**src/rtl/huffman_pkg.sv**
```systemverilog
// Shared definitions for the Huffman coder and stream packer:
// default widths, packer FSM encoding and a clog2 helper.
package huffman_pkg;

    localparam int unsigned HUFF_CODE_W = 10;
    localparam int unsigned HUFF_LEN_W  = 4;

    typedef enum logic [1:0] {
        ST_RUN   = 2'd0,
        ST_DRAIN = 2'd1,
        ST_DONE  = 2'd2
    } state_t;

    function automatic int unsigned clog2(input int unsigned v);
        int unsigned r;
        int unsigned x;
        r = 0;
        x = 1;
        while (x < v) begin
            x = x * 2;
            r = r + 1;
        end
        return r;
    endfunction

endpackage

```
**src/rtl/huffman_stream_packer_if.sv**
```systemverilog
// Code input stream and packed word output stream of the Huffman packer.
interface huffman_stream_packer_if
    import huffman_pkg::*;
#(
    parameter int unsigned CODE_W = HUFF_CODE_W,
    parameter int unsigned LEN_W  = HUFF_LEN_W,
    parameter int unsigned OUT_W  = 8
);
    localparam int unsigned NB_W = clog2(OUT_W + 1);

    logic              in_valid;
    logic              in_ready;
    logic [CODE_W-1:0] code_in;
    logic [LEN_W-1:0]  len_in;
    logic              out_valid;
    logic              out_ready;
    logic [OUT_W-1:0]  out_data;
    logic [NB_W-1:0]   out_nbits;
    logic              out_last;

    // Packer side
    modport slave (
        input  in_valid, code_in, len_in, out_ready,
        output in_ready, out_valid, out_data, out_nbits, out_last
    );

    // Producer/sink side
    modport master (
        output in_valid, code_in, len_in, out_ready,
        input  in_ready, out_valid, out_data, out_nbits, out_last
    );

endinterface

```
**src/rtl/huffman_stream_packer_bit_insert_shifter.sv**
```systemverilog
// OR-mask that places the low len bits of code, MSB first, starting
// pos bits below the top of a left-aligned accumulator.
module bit_insert_shifter #(
    parameter int unsigned CODE_W = 10,
    parameter int unsigned LEN_W  = 4,
    parameter int unsigned ACC_W  = 18,
    parameter int unsigned POS_W  = 5
) (
    input  logic [CODE_W-1:0] code,
    input  logic [LEN_W-1:0]  len,
    input  logic [POS_W-1:0]  pos,
    output logic [ACC_W-1:0]  mask_c
);

    logic [ACC_W-1:0] len_mask;
    logic [ACC_W-1:0] code_ext;
    logic [POS_W:0]   end_pos;

    always_comb begin
        len_mask = ~({ACC_W{1'b1}} << len);
        code_ext = ACC_W'(code) & len_mask;
        end_pos  = (POS_W+1)'(pos) + (POS_W+1)'(len);
        mask_c   = '0;
        if (end_pos <= (POS_W+1)'(ACC_W)) begin
            mask_c = code_ext << ((POS_W+1)'(ACC_W) - end_pos);
        end
    end

endmodule

```
**src/rtl/huffman_stream_packer.sv**
```systemverilog
// Packs variable-length Huffman codes MSB-first into OUT_W-bit words,
// with backpressure, flush with partial tail and an emitted-bit counter.
module huffman_stream_packer
    import huffman_pkg::*;
#(
    parameter int unsigned CODE_W = HUFF_CODE_W,
    parameter int unsigned LEN_W  = HUFF_LEN_W,
    parameter int unsigned OUT_W  = 8,
    parameter int unsigned CNT_W  = 16
) (
    input  logic                    clk,
    input  logic                    reset,
    huffman_stream_packer_if.slave  bus,
    input  logic                    flush,
    output logic                    flush_done,
    output logic                    len_err,
    output logic [CNT_W-1:0]        bits_total
);

    localparam int unsigned ACC_W = OUT_W + CODE_W;
    localparam int unsigned FW    = clog2(ACC_W + 1);
    localparam int unsigned NB_W  = clog2(OUT_W + 1);

    state_t           state_q;
    state_t           state_d;
    logic [ACC_W-1:0] acc_q;
    logic [FW-1:0]    fill_q;

    logic             len_over;
    logic [LEN_W-1:0] len_eff;
    logic             accept;
    logic             emit;
    logic [ACC_W-1:0] acc_base;
    logic [FW-1:0]    fill_base;
    logic [ACC_W-1:0] ins_mask_c;
    logic [ACC_W-1:0] acc_d;
    logic [FW-1:0]    fill_d;

    // State register
    always_ff @(posedge clk) begin
        if (reset) begin
            state_q <= ST_RUN;
        end else begin
            state_q <= state_d;
        end
    end

    // Next-state logic
    always_comb begin
        state_d = state_q;
        unique case (state_q)
            ST_RUN:   if (flush) state_d = ST_DRAIN;
            ST_DRAIN: if (fill_q == '0 || (emit && bus.out_last)) state_d = ST_DONE;
            ST_DONE:  state_d = ST_RUN;
            default:  state_d = ST_RUN;
        endcase
    end

    // Outputs depend only on registered state, fill and accumulator
    always_comb begin
        bus.in_ready  = 1'b0;
        bus.out_valid = 1'b0;
        bus.out_data  = acc_q[ACC_W-1 -: OUT_W];
        bus.out_nbits = NB_W'(OUT_W);
        bus.out_last  = 1'b0;
        flush_done    = 1'b0;
        unique case (state_q)
            ST_RUN: begin
                bus.in_ready  = (fill_q <= FW'(OUT_W));
                bus.out_valid = (fill_q >= FW'(OUT_W));
            end
            ST_DRAIN: begin
                if (fill_q >= FW'(OUT_W)) begin
                    bus.out_valid = 1'b1;
                end else if (fill_q != '0) begin
                    bus.out_valid = 1'b1;
                    bus.out_nbits = NB_W'(fill_q);
                    bus.out_last  = 1'b1;
                end
            end
            ST_DONE: flush_done = 1'b1;
            default: ;
        endcase
    end

    // Accumulator after any emit this cycle; new code is placed relative to it
    always_comb begin
        len_over  = (bus.len_in > LEN_W'(CODE_W));
        len_eff   = len_over ? LEN_W'(CODE_W) : bus.len_in;
        accept    = bus.in_valid && bus.in_ready;
        emit      = bus.out_valid && bus.out_ready;
        acc_base  = acc_q;
        fill_base = fill_q;
        if (emit && bus.out_last) begin
            acc_base  = '0;
            fill_base = '0;
        end else if (emit) begin
            acc_base  = acc_q << OUT_W;
            fill_base = fill_q - FW'(OUT_W);
        end
    end

    bit_insert_shifter #(
        .CODE_W (CODE_W),
        .LEN_W  (LEN_W),
        .ACC_W  (ACC_W),
        .POS_W  (FW)
    ) u_shifter (
        .code   (bus.code_in),
        .len    (len_eff),
        .pos    (fill_base),
        .mask_c (ins_mask_c)
    );

    always_comb begin
        acc_d  = acc_base;
        fill_d = fill_base;
        if (accept) begin
            acc_d  = acc_base | ins_mask_c;
            fill_d = fill_base + FW'(len_eff);
        end
    end

    // Datapath registers; reset discards pending bits
    always_ff @(posedge clk) begin
        if (reset) begin
            acc_q      <= '0;
            fill_q     <= '0;
            bits_total <= '0;
            len_err    <= 1'b0;
        end else begin
            acc_q  <= acc_d;
            fill_q <= fill_d;
            if (emit) begin
                bits_total <= bits_total + CNT_W'(bus.out_nbits);
            end
            if (accept && len_over) begin
                len_err <= 1'b1;
            end
        end
    end

endmodule

```
**src/flat_wrapper.sv**
```systemverilog
// flat-port wrapper written by rule: the top's interface ports become plain ports
module huffman_stream_packer_flat import huffman_pkg::*;
#(
    parameter int unsigned CODE_W = HUFF_CODE_W,
    parameter int unsigned LEN_W  = HUFF_LEN_W,
    parameter int unsigned OUT_W  = 8,
    parameter int unsigned CNT_W  = 16
)
  (clk, reset, flush, flush_done, len_err, bits_total, bus_in_valid, bus_code_in, bus_len_in, bus_out_ready, bus_in_ready, bus_out_valid, bus_out_data, bus_out_nbits, bus_out_last);
  huffman_stream_packer_if #(.CODE_W(CODE_W), .LEN_W(LEN_W), .OUT_W(OUT_W)) bus_i ();
  input  logic clk;
  input  logic reset;
  input  logic flush;
  output logic flush_done;
  output logic len_err;
  output logic [CNT_W-1:0] bits_total;
  input wire logic [$bits(bus_i.in_valid)-1:0] bus_in_valid;
  input wire logic [$bits(bus_i.code_in)-1:0] bus_code_in;
  input wire logic [$bits(bus_i.len_in)-1:0] bus_len_in;
  input wire logic [$bits(bus_i.out_ready)-1:0] bus_out_ready;
  output wire logic [$bits(bus_i.in_ready)-1:0] bus_in_ready;
  output wire logic [$bits(bus_i.out_valid)-1:0] bus_out_valid;
  output wire logic [$bits(bus_i.out_data)-1:0] bus_out_data;
  output wire logic [$bits(bus_i.out_nbits)-1:0] bus_out_nbits;
  output wire logic [$bits(bus_i.out_last)-1:0] bus_out_last;
  assign bus_i.in_valid = bus_in_valid;
  assign bus_i.code_in = bus_code_in;
  assign bus_i.len_in = bus_len_in;
  assign bus_i.out_ready = bus_out_ready;
  assign bus_in_ready = bus_i.in_ready;
  assign bus_out_valid = bus_i.out_valid;
  assign bus_out_data = bus_i.out_data;
  assign bus_out_nbits = bus_i.out_nbits;
  assign bus_out_last = bus_i.out_last;
  huffman_stream_packer #(.CODE_W(CODE_W), .LEN_W(LEN_W), .OUT_W(OUT_W), .CNT_W(CNT_W)) u_core (.clk(clk), .reset(reset), .bus(bus_i), .flush(flush), .flush_done(flush_done), .len_err(len_err), .bits_total(bits_total));
endmodule
```
**config.mk**
```make
export PLATFORM = asap7
export DESIGN_NAME = huffman_stream_packer_flat
export DESIGN_NICKNAME = d
export VERILOG_FILES = /design/src/rtl/huffman_pkg.sv /design/src/rtl/huffman_stream_packer_if.sv /design/src/rtl/huffman_stream_packer_bit_insert_shifter.sv /design/src/rtl/huffman_stream_packer.sv /design/src/flat_wrapper.sv
export SDC_FILE = /design/constraint.sdc
export NUM_CORES = 1
export LEC_CHECK = 0
export BUFFER_PORTS_ARGS = -buffer_cell BUFx2_ASAP7_75t_R
export CAP_MARGIN = 40
export CORE_AREA = 1 1 11.4 11.6
export CORNER = WC
export DETAILED_ROUTE_END_ITERATION = 6
export DIE_AREA = 0 0 12.4 12.6
export HOLD_SLACK_MARGIN = 2.0
export PLACE_DENSITY = 0.81
export SETUP_SLACK_MARGIN = 10.0
export SYNTH_ARGS = -nofsm -noshare
export SYNTH_HDL_FRONTEND = slang
export SYNTH_SLANG_ARGS = --single-unit
```
**constraint.sdc**
```tcl
# times in ps, capacitances in fF
create_clock -name clk -period 2060 [get_ports clk]
set_input_delay 412 -clock clk [delete_from_list [all_inputs] [get_ports clk]]
set_output_delay 412 -clock clk [all_outputs]
set_load 5 [all_outputs]
```
==> reports/results.ini, run 1 <==
[status]
status = finished clean

[logic_synthesis]
synthAdderAreaFrac_pct = 1.94
ys_types = 40
yosys.area_share.simple_pct = 30.1
synth_warnings = 1
ys.flop_type = DFFHQNx1
synthXorXnorAreaFrac_pct = 2.81
syn_avg_cell_area_um2 = 0.116
yosysSeqAreaShare_pct = 23.3
synth-async-reset-ratio_pct = 0
synthCells = 454
synth_fp_nets = 478
synth_area_um2 = 52.5
synth_comb_area_leader = compound AO/OA/AOI/OAI gates
synth-seq-cells = 42
synth_compound_area_share_pct = 30.8

[floorplanning]
start_util_pct = 49.3
io_pins = 52
dieArea_um2 = 156
std_cell_rows = 38
fp.dieW_um = 12.4
die_h_um = 12.6
coreArea_um2 = 106

[clocking]
postCtsSetupBuffers = 0
cts_buffer_depth = 2
clk_pin_slew_worst_paths_ps = 56
cts_inserted_buffers = 5
clk-insertion-delay-late_ps = 84
hold_buffers = 0
cts_tree = done
postCtsResizedCells = 0
cts_htree_levels = 2
numClockSinks = 42
cts_root_buffer = BUFx2

[timing]
setup_violations = 0
fin_hold_ws_ps = 95.4
finClkSkew_ps = 10.1
maxSlewViolCount = 0
period_share_pct = 62.0
hold_violations = 0
rsz0062_at_grt = false
max_freq_ghz = 0.783
fin_tns_setup_ps = 0
setup_slack_ps = 783
slew_headroom_pct = 25.8
tightest_slew_ps = 238
post-route-min-period_ps = 1277

[global_routing]
grt_busiest_layer = M2
grtUsagem4_pct = 1.92
grt_util_m2_pct = 18.8
grt_pass1_wl_mm = 1.72
grt_pass1_vias = 3809
gr-total-overflow = 0
grt_max_degree = 35
grt_use_m3_pct = 16.7
grt_use_total_pct = 8.17

[critical_path]
worst-setup-path-type = in -> reg
arrival_ps = 1337
cp-start-kind = input port
cp_data_required_time_ps = 2120
path_max_fanout = 26
cp-end-kind = flip-flop

[detailed_routing]
dr_total_vias = 4092
first_iter_violations = 130
drtAntennaViolNets = 0
drtPass1Iterations = 4
vias_per_cell = 7.48
detail_route.wirelength_mm = 1.05
drc = 0
wire_per_inst_um = 1.91

[place]
place_inst = 539
place_ws_ps = 703
port_buffers = 51
placed_cell_area_um2 = 54.9
hpwl_um = 830
place.gp.congestion = 0.606

[power_and_ir_drop]
p_leak_nw = 694
ir_worst_vdd_mv = 0.830
p_sw_share_pct = 41.1
clockPowerShare_pct = 13.6
intPower_mw = 0.0613
p_sw_mw = 0.0433
pwr-share-seq_pct = 26.9
comb_power_share_pct = 59.6
report.power.total_mw = 0.105
p_per_area_nw_per_um2 = 1880

[flow_run]
cap_viol_max_count = 0

[finish]
areaGrowthSynthToFinish_pct = 6.81
fin_util_pct = 52.7
finalNonFillerCells = 547
fin_area_um2 = 56.0
num_antenna_cells = 0
drive_above_1_share_pct = 39.1
final_nets = 494
nFillCells = 574

[worst_hold_path]
hold_class = reg -> reg

cell type report:
type                            instances  area [µm²]  area share (%)
Tap cell                               76        2.22            3.95
Sequential cell                        42        12.2            21.9
Inverter                               47        2.06            3.67
Timing Repair Buffer                   54        3.94            7.02
Multi-Input combinational cell        320        34.5            61.5
Clock buffer                            8        1.12            2.00
logic make-up after synthesis:
group                    Yosys count
AND/OR/NAND/NOR                  170
AO/OA/AOI/OAI                    136
buffers and inverters             92
flip-flops                        42
adder cells (fa/ha/maj)            5
XOR/XNOR                           9
sequential cells by signal, indices dropped and copies added, names as in the netlist:
signal,cells
u_core.fill_q,5
u_core.len_err,1
u_core.state_q,2
u_core.bits_total,16
u_core.acc_q,18
synthesized netlist by cell type (4+ instances only):
library cell	number	area, µm²
AND2x2	32	2.80
AND3x1	28	2.45
AND4x1	8	0.816
AO21x1	27	2.36
AO221x1	12	1.75
AO32x1	5	0.583
AOI21x1	12	1.40
BUFx2	38	2.77
DFFHQNx1	42	12.2
FAx1	5	1.02
INVx1	47	2.06
NAND2x1	32	2.80
NOR2x1	15	1.31
OA211x2	32	3.73
OA21x2	25	2.55
OAI21x1	9	1.05
OR2x2	11	0.962
OR3x1	15	1.31
OR4x1	15	1.53
OR5x1	4	0.467
XNOR2x2	6	0.962
worst paths after layout:
kind                                        from          endpoint  slack [ps]  depth (start not counted)
worst max-delay path               bus_out_ready  u_core.acc_q[17]         783                         16
worst min-delay path             u_core.acc_q[2]   u_core.acc_q[2]          95                          2
worst max register to register  u_core.fill_q[0]  u_core.acc_q[17]         947                         15
worst min register to register   u_core.acc_q[2]   u_core.acc_q[2]          95                          2
worst max-delay path, cell delays in order:
cell	delay (ps)
BUFx2	43
INVx1	28
OR5x1	70
BUFx2	72
AND3x1	61
NAND2x1	33
AO21x1	34
AO21x1	29
OA21x2	37
FAx1	187
INVx1	62
AND3x1	62
NAND2x1	31
NAND2x1	67
AND5x1	74
OR3x1	26
metal layers:
metal	vias up	part of all wire, %	routed length [µm]
M1	1618	-	-
M2	2171	36	373
M3	280	50	526
M4	23	11	118
M5	0	2.6	27
M6	0	0	0
M7	-	0	0
placed cells by master, fill, tap and decap left out, drive strengths merged:
cell type   n
AND2       34
AND3       29
AND4        8
AND5        3
AO21       27
AO211       3
AO22        2
AO221      12
AO31        3
AO32        5
AOI21      12
AOI211      1
AOI22       1
BUF        62
DFFHQN     42
FA          5
INV        47
NAND2      33
NAND3       3
NOR2       15
OA21       25
OA211      32
OA22        2
OA31        2
OAI21       9
OR2        11
OR3        15
OR4        15
OR5         4
XNOR2       8
XOR2        1
power groups by stage:
stage / registers, mW / logic, mW / clock network, mW
final: 0.0283 / 0.0627 / 0.0143
after global routing: 0.0286 / 0.0653 / 0.0149
after CTS: 0.0283 / 0.0624 / 0.0144
after detailed placement: 0.0292 / 0.0623 / 0
after global placement: 0.0291 / 0.0616 / 0
after floorplan: 0.0282 / 0.0587 / 0
(Power assumes the default switching activity.)
==> run 2: changes to the inputs <==
--- a/config.mk
+++ b/config.mk
@@ -5,12 +5,13 @@
 export SDC_FILE = /design/constraint.sdc
 export NUM_CORES = 1
 export LEC_CHECK = 0
+export ABC_AREA = 1
 export BUFFER_PORTS_ARGS = -buffer_cell BUFx2_ASAP7_75t_R
 export CAP_MARGIN = 40
-export CORE_AREA = 1 1 11.4 11.6
+export CORE_AREA = 1 1 11.2 11.4
 export CORNER = WC
 export DETAILED_ROUTE_END_ITERATION = 6
-export DIE_AREA = 0 0 12.4 12.6
+export DIE_AREA = 0 0 12.2 12.4
 export HOLD_SLACK_MARGIN = 2.0
 export PLACE_DENSITY = 0.81
 export SETUP_SLACK_MARGIN = 10.0
==> constraint.sdc (replaced) <==
# times in ps, capacitances in fF
create_clock -name clk -period 1240 [get_ports clk]
set_input_delay 248 -clock clk [delete_from_list [all_inputs] [get_ports clk]]
set_output_delay 248 -clock clk [all_outputs]
set_load 5 [all_outputs]
==> reports/results.ini, run 2 <==
[finish]
area.sequential_um2 = 12.2  ; unchanged
nFillCells = 565  ; was 574
areaGrowthSynthToFinish_pct = 8.24  ; was 6.81%
drive_above_1_share_pct = 23.7  ; was 39.1%
num_antenna_cells = 0  ; unchanged
final_nets = 513  ; was 494
multi_input_area_um2 = 33.4  ; was 34.5 µm²
final_common_cell = INVx1  ; was BUFx2
regMostFlops = u_core.acc_q  ; unchanged
final_cell_mix = INVx1, BUFx2, NAND2x1, OAI21x1, AOI21x1  ; was BUFx2, INVx1, DFFHQNx1
largest_reg_flops = 18  ; unchanged
reg.largest.list = u_core.acc_q (18), u_core.bits_total (16), u_core.fill_q (5)  ; unchanged
finalNonFillerCells = 565  ; was 547

[critical_path]
cp_slowest_cell = FAx1  ; unchanged
arrival_ps = 1122  ; was 1337 ps
critPathMaxStageDelay_ps = 190  ; was 187 ps
path_max_fanout = 11  ; was 26
cp-end-kind = flip-flop  ; unchanged
worst-setup-path-type = in -> reg  ; unchanged
crit_chain = BUFx2, INVx1, OA21x2, INVx1, AO21x1, NOR2x1, AO21x1, AOI21x1, FAx1, INVx1, NOR2x2, NOR2x1, INVx2, NOR2x1, NAND2x1, AOI21x1  ; was BUFx2, INVx1, OR5x1, BUFx2, AND3x1, NAND2x1, AO21x1, AO21x1, OA21x2, FAx1, INVx1, AND3x1, NAND2x1, NAND2x1, AND5x1, OR3x1
cp-start-kind = input port  ; unchanged
cp_data_required_time_ps = 1291  ; was 2120 ps

[timing]
fin_tns_setup_ps = 0  ; unchanged
period_share_pct = 86.3
post-route-min-period_ps = 1070
slew_headroom_pct = 22.0  ; was 25.8%
maxSlewViolCount = 0  ; unchanged
setup_slack_ps = 170  ; was 783 ps
hold_violations = 0  ; unchanged
max_freq_ghz = 0.935
rsz0062_at_grt = false  ; unchanged
tightest_slew_ps = 249  ; was 238 ps
setup_violations = 0  ; unchanged
finClkSkew_ps = 8.80  ; was 10.1 ps

[logic_synthesis]
synthCells = 460  ; was 454
yosysSeqAreaShare_pct = 24.0  ; was 23.3%
synth.top_cell.area_share_pct = 24.0  ; was 23.3%
ys_types = 29  ; was 40
ys.flop_type = DFFHQNx1  ; unchanged
synthTopCellsByArea = DFFHQNx1, AOI21x1, OAI21x1  ; was DFFHQNx1, OA211x2, AND2x2
synthTopCellsByCount = INVx1, NAND2x1, AOI21x1, OAI21x1, NOR2x1  ; was INVx1, DFFHQNx1, BUFx2
synth_most_common_cell = INVx1  ; unchanged
synth_warnings = 1  ; unchanged
synth_area_um2 = 50.9  ; was 52.5 µm²
synth-seq-cells = 42  ; unchanged
yosys.area.top_type = DFFHQNx1  ; unchanged
syn_avg_cell_area_um2 = 0.111  ; was 0.116 µm²
synth_fp_nets = 484  ; was 478
synth-async-reset-ratio_pct = 0  ; unchanged

[clocking]
cts_buffer_depth = 2  ; unchanged
cts_root_buffer = BUFx2  ; unchanged
hold_buffers = 0  ; unchanged
clk_pin_slew_worst_paths_ps = 57  ; was 56 ps
numClockSinks = 42  ; unchanged
postCtsSetupBuffers = 0  ; unchanged
clk-insertion-delay-late_ps = 80  ; was 84 ps
cts_inserted_buffers = 5  ; unchanged
cts_tree = done  ; unchanged
postCtsResizedCells = 0  ; unchanged
cts_htree_levels = 2  ; unchanged

[detailed_routing]
drc = 0  ; unchanged
first_iter_violations = 64  ; was 130
dr_total_vias = 3734  ; was 4092
wire_per_inst_um = 1.62  ; was 1.91 µm
drtAntennaViolNets = 0  ; unchanged
detail_route.wirelength_um = 916  ; was 1.05 mm
m2_length_um = 346  ; was 373 µm
dr_wl_m4_um = 74  ; was 118 µm
wl_m3_um = 474  ; was 526 µm
drtPass1Iterations = 3  ; was 4
vias_per_cell = 6.61  ; was 7.48

[status]
status = finished clean  ; unchanged

[floorplanning]
coreArea_um2 = 104  ; was 106 µm²
io_pins = 52  ; unchanged
std_cell_rows = 38  ; unchanged
start_util_pct = 48.9  ; was 49.3%
die_h_um = 12.4  ; was 12.6 µm
dieArea_um2 = 151  ; was 156 µm²
fp.dieW_um = 12.2  ; was 12.4 µm

[place]
place.gp.congestion = 0.569  ; was 0.606
port_buffers = 51  ; unchanged
place_ws_ps = 90.5  ; was 703 ps
hpwl_um = 788  ; was 830 µm
place_inst = 558  ; was 539

[power_and_ir_drop]
p_leak_nw = 638  ; was 694 nW
ir_worst_vdd_mv = 1.19  ; was 0.830 mV
p_per_area_nw_per_um2 = 3590  ; was 1880 nW/µm²

[global_routing]
grt_use_total_pct = 7.60  ; was 8.17%
grt_max_degree = 23  ; was 35
grt_pass1_wl_mm = 1.54  ; was 1.72 mm
grt_pass1_vias = 3572  ; was 3809
gr-total-overflow = 0  ; unchanged

[worst_hold_path]
hold_class = reg -> reg  ; unchanged

[flow_run]
cap_viol_max_count = 0  ; unchanged

-- run 2: cell count changes in the layout (fill, tap and decap cells not counted), sizes merged, moves of 19 or more --
cell   change
OAI21     +36
AOI21     +33
NOR2      +30
OA211     -26
AND2      -21
NAND2     +21
INV       +19
-- run 2: metal layers --
layer  GRT usage, %  vias up  share of wire [%]
M7                0        -                  0
M6                0        0                  0
M5             1.60        0                2.2
M4             2.05       26                8.1
M3             16.7      169                 52
M2             16.3     1999                 38
M1                -     1540                  -
-- run 2: final timing paths --
path | from | to | slack, ps | depth (start not counted)
max | bus_len_in[1] | u_core.acc_q[6] | 170 | 16
min | u_core.bits_total[2] | u_core.bits_total[2] | 78 | 1
max reg2reg | u_core.fill_q[3] | u_core.acc_q[6] | 197 | 15
min reg2reg | u_core.bits_total[2] | u_core.bits_total[2] | 78 | 1
-- run 2: worst max-delay path: cells and delay by family --
kind / cells / cell delay, ps
AND/OR/NAND/NOR: 5 / 258
adder cells (fa/ha/maj): 1 / 190
AO/OA/AOI/OAI: 5 / 175
buffers and inverters: 5 / 247
-- run 2: area by class of cell --
cell class	instances	area share (%)
Multi-Input combinational cell	322	60.6
Sequential cell	42	22.2
Timing Repair Buffer	52	6.88
Clock buffer	7	0.926
Tap cell	76	4.02
Inverter	66	5.32
-- run 2: report_power, final --
part	internal [mW]	switching, mW	leakage [nW]
registers	0.0432	0.00467	110
clock network	0.00446	0.00923	6.60
logic	0.0465	0.0893	522
total	0.0941	0.103	638
-- run 2: cells by family (layout without fill, tap and decap cells) --
logic type	count (synthesis)	after routing	synth area share (%)
flops	42	42	24.0
compound gates	157	157	33.2
fa+ha+maj	5	5	2.00
simple gates	151	151	27.6
xor+xnor	9	9	2.83
buf+inv	96	125	10.3
-- run 2: metrics by stage --
stage          util, %  hold slack, ps  instance area [µm²]  total power [mW]
2_1_floorplan        -            75.5                 50.9             0.176
3_3_place_gp      52.4            77.7                 54.6             0.184
3_5_place_dp      52.4            79.1                 54.6             0.186
4_1_cts           52.9            78.4                 55.1             0.199
5_1_grt           52.9            82.2                 55.1             0.206
6_report          52.9            77.9                 55.1             0.198
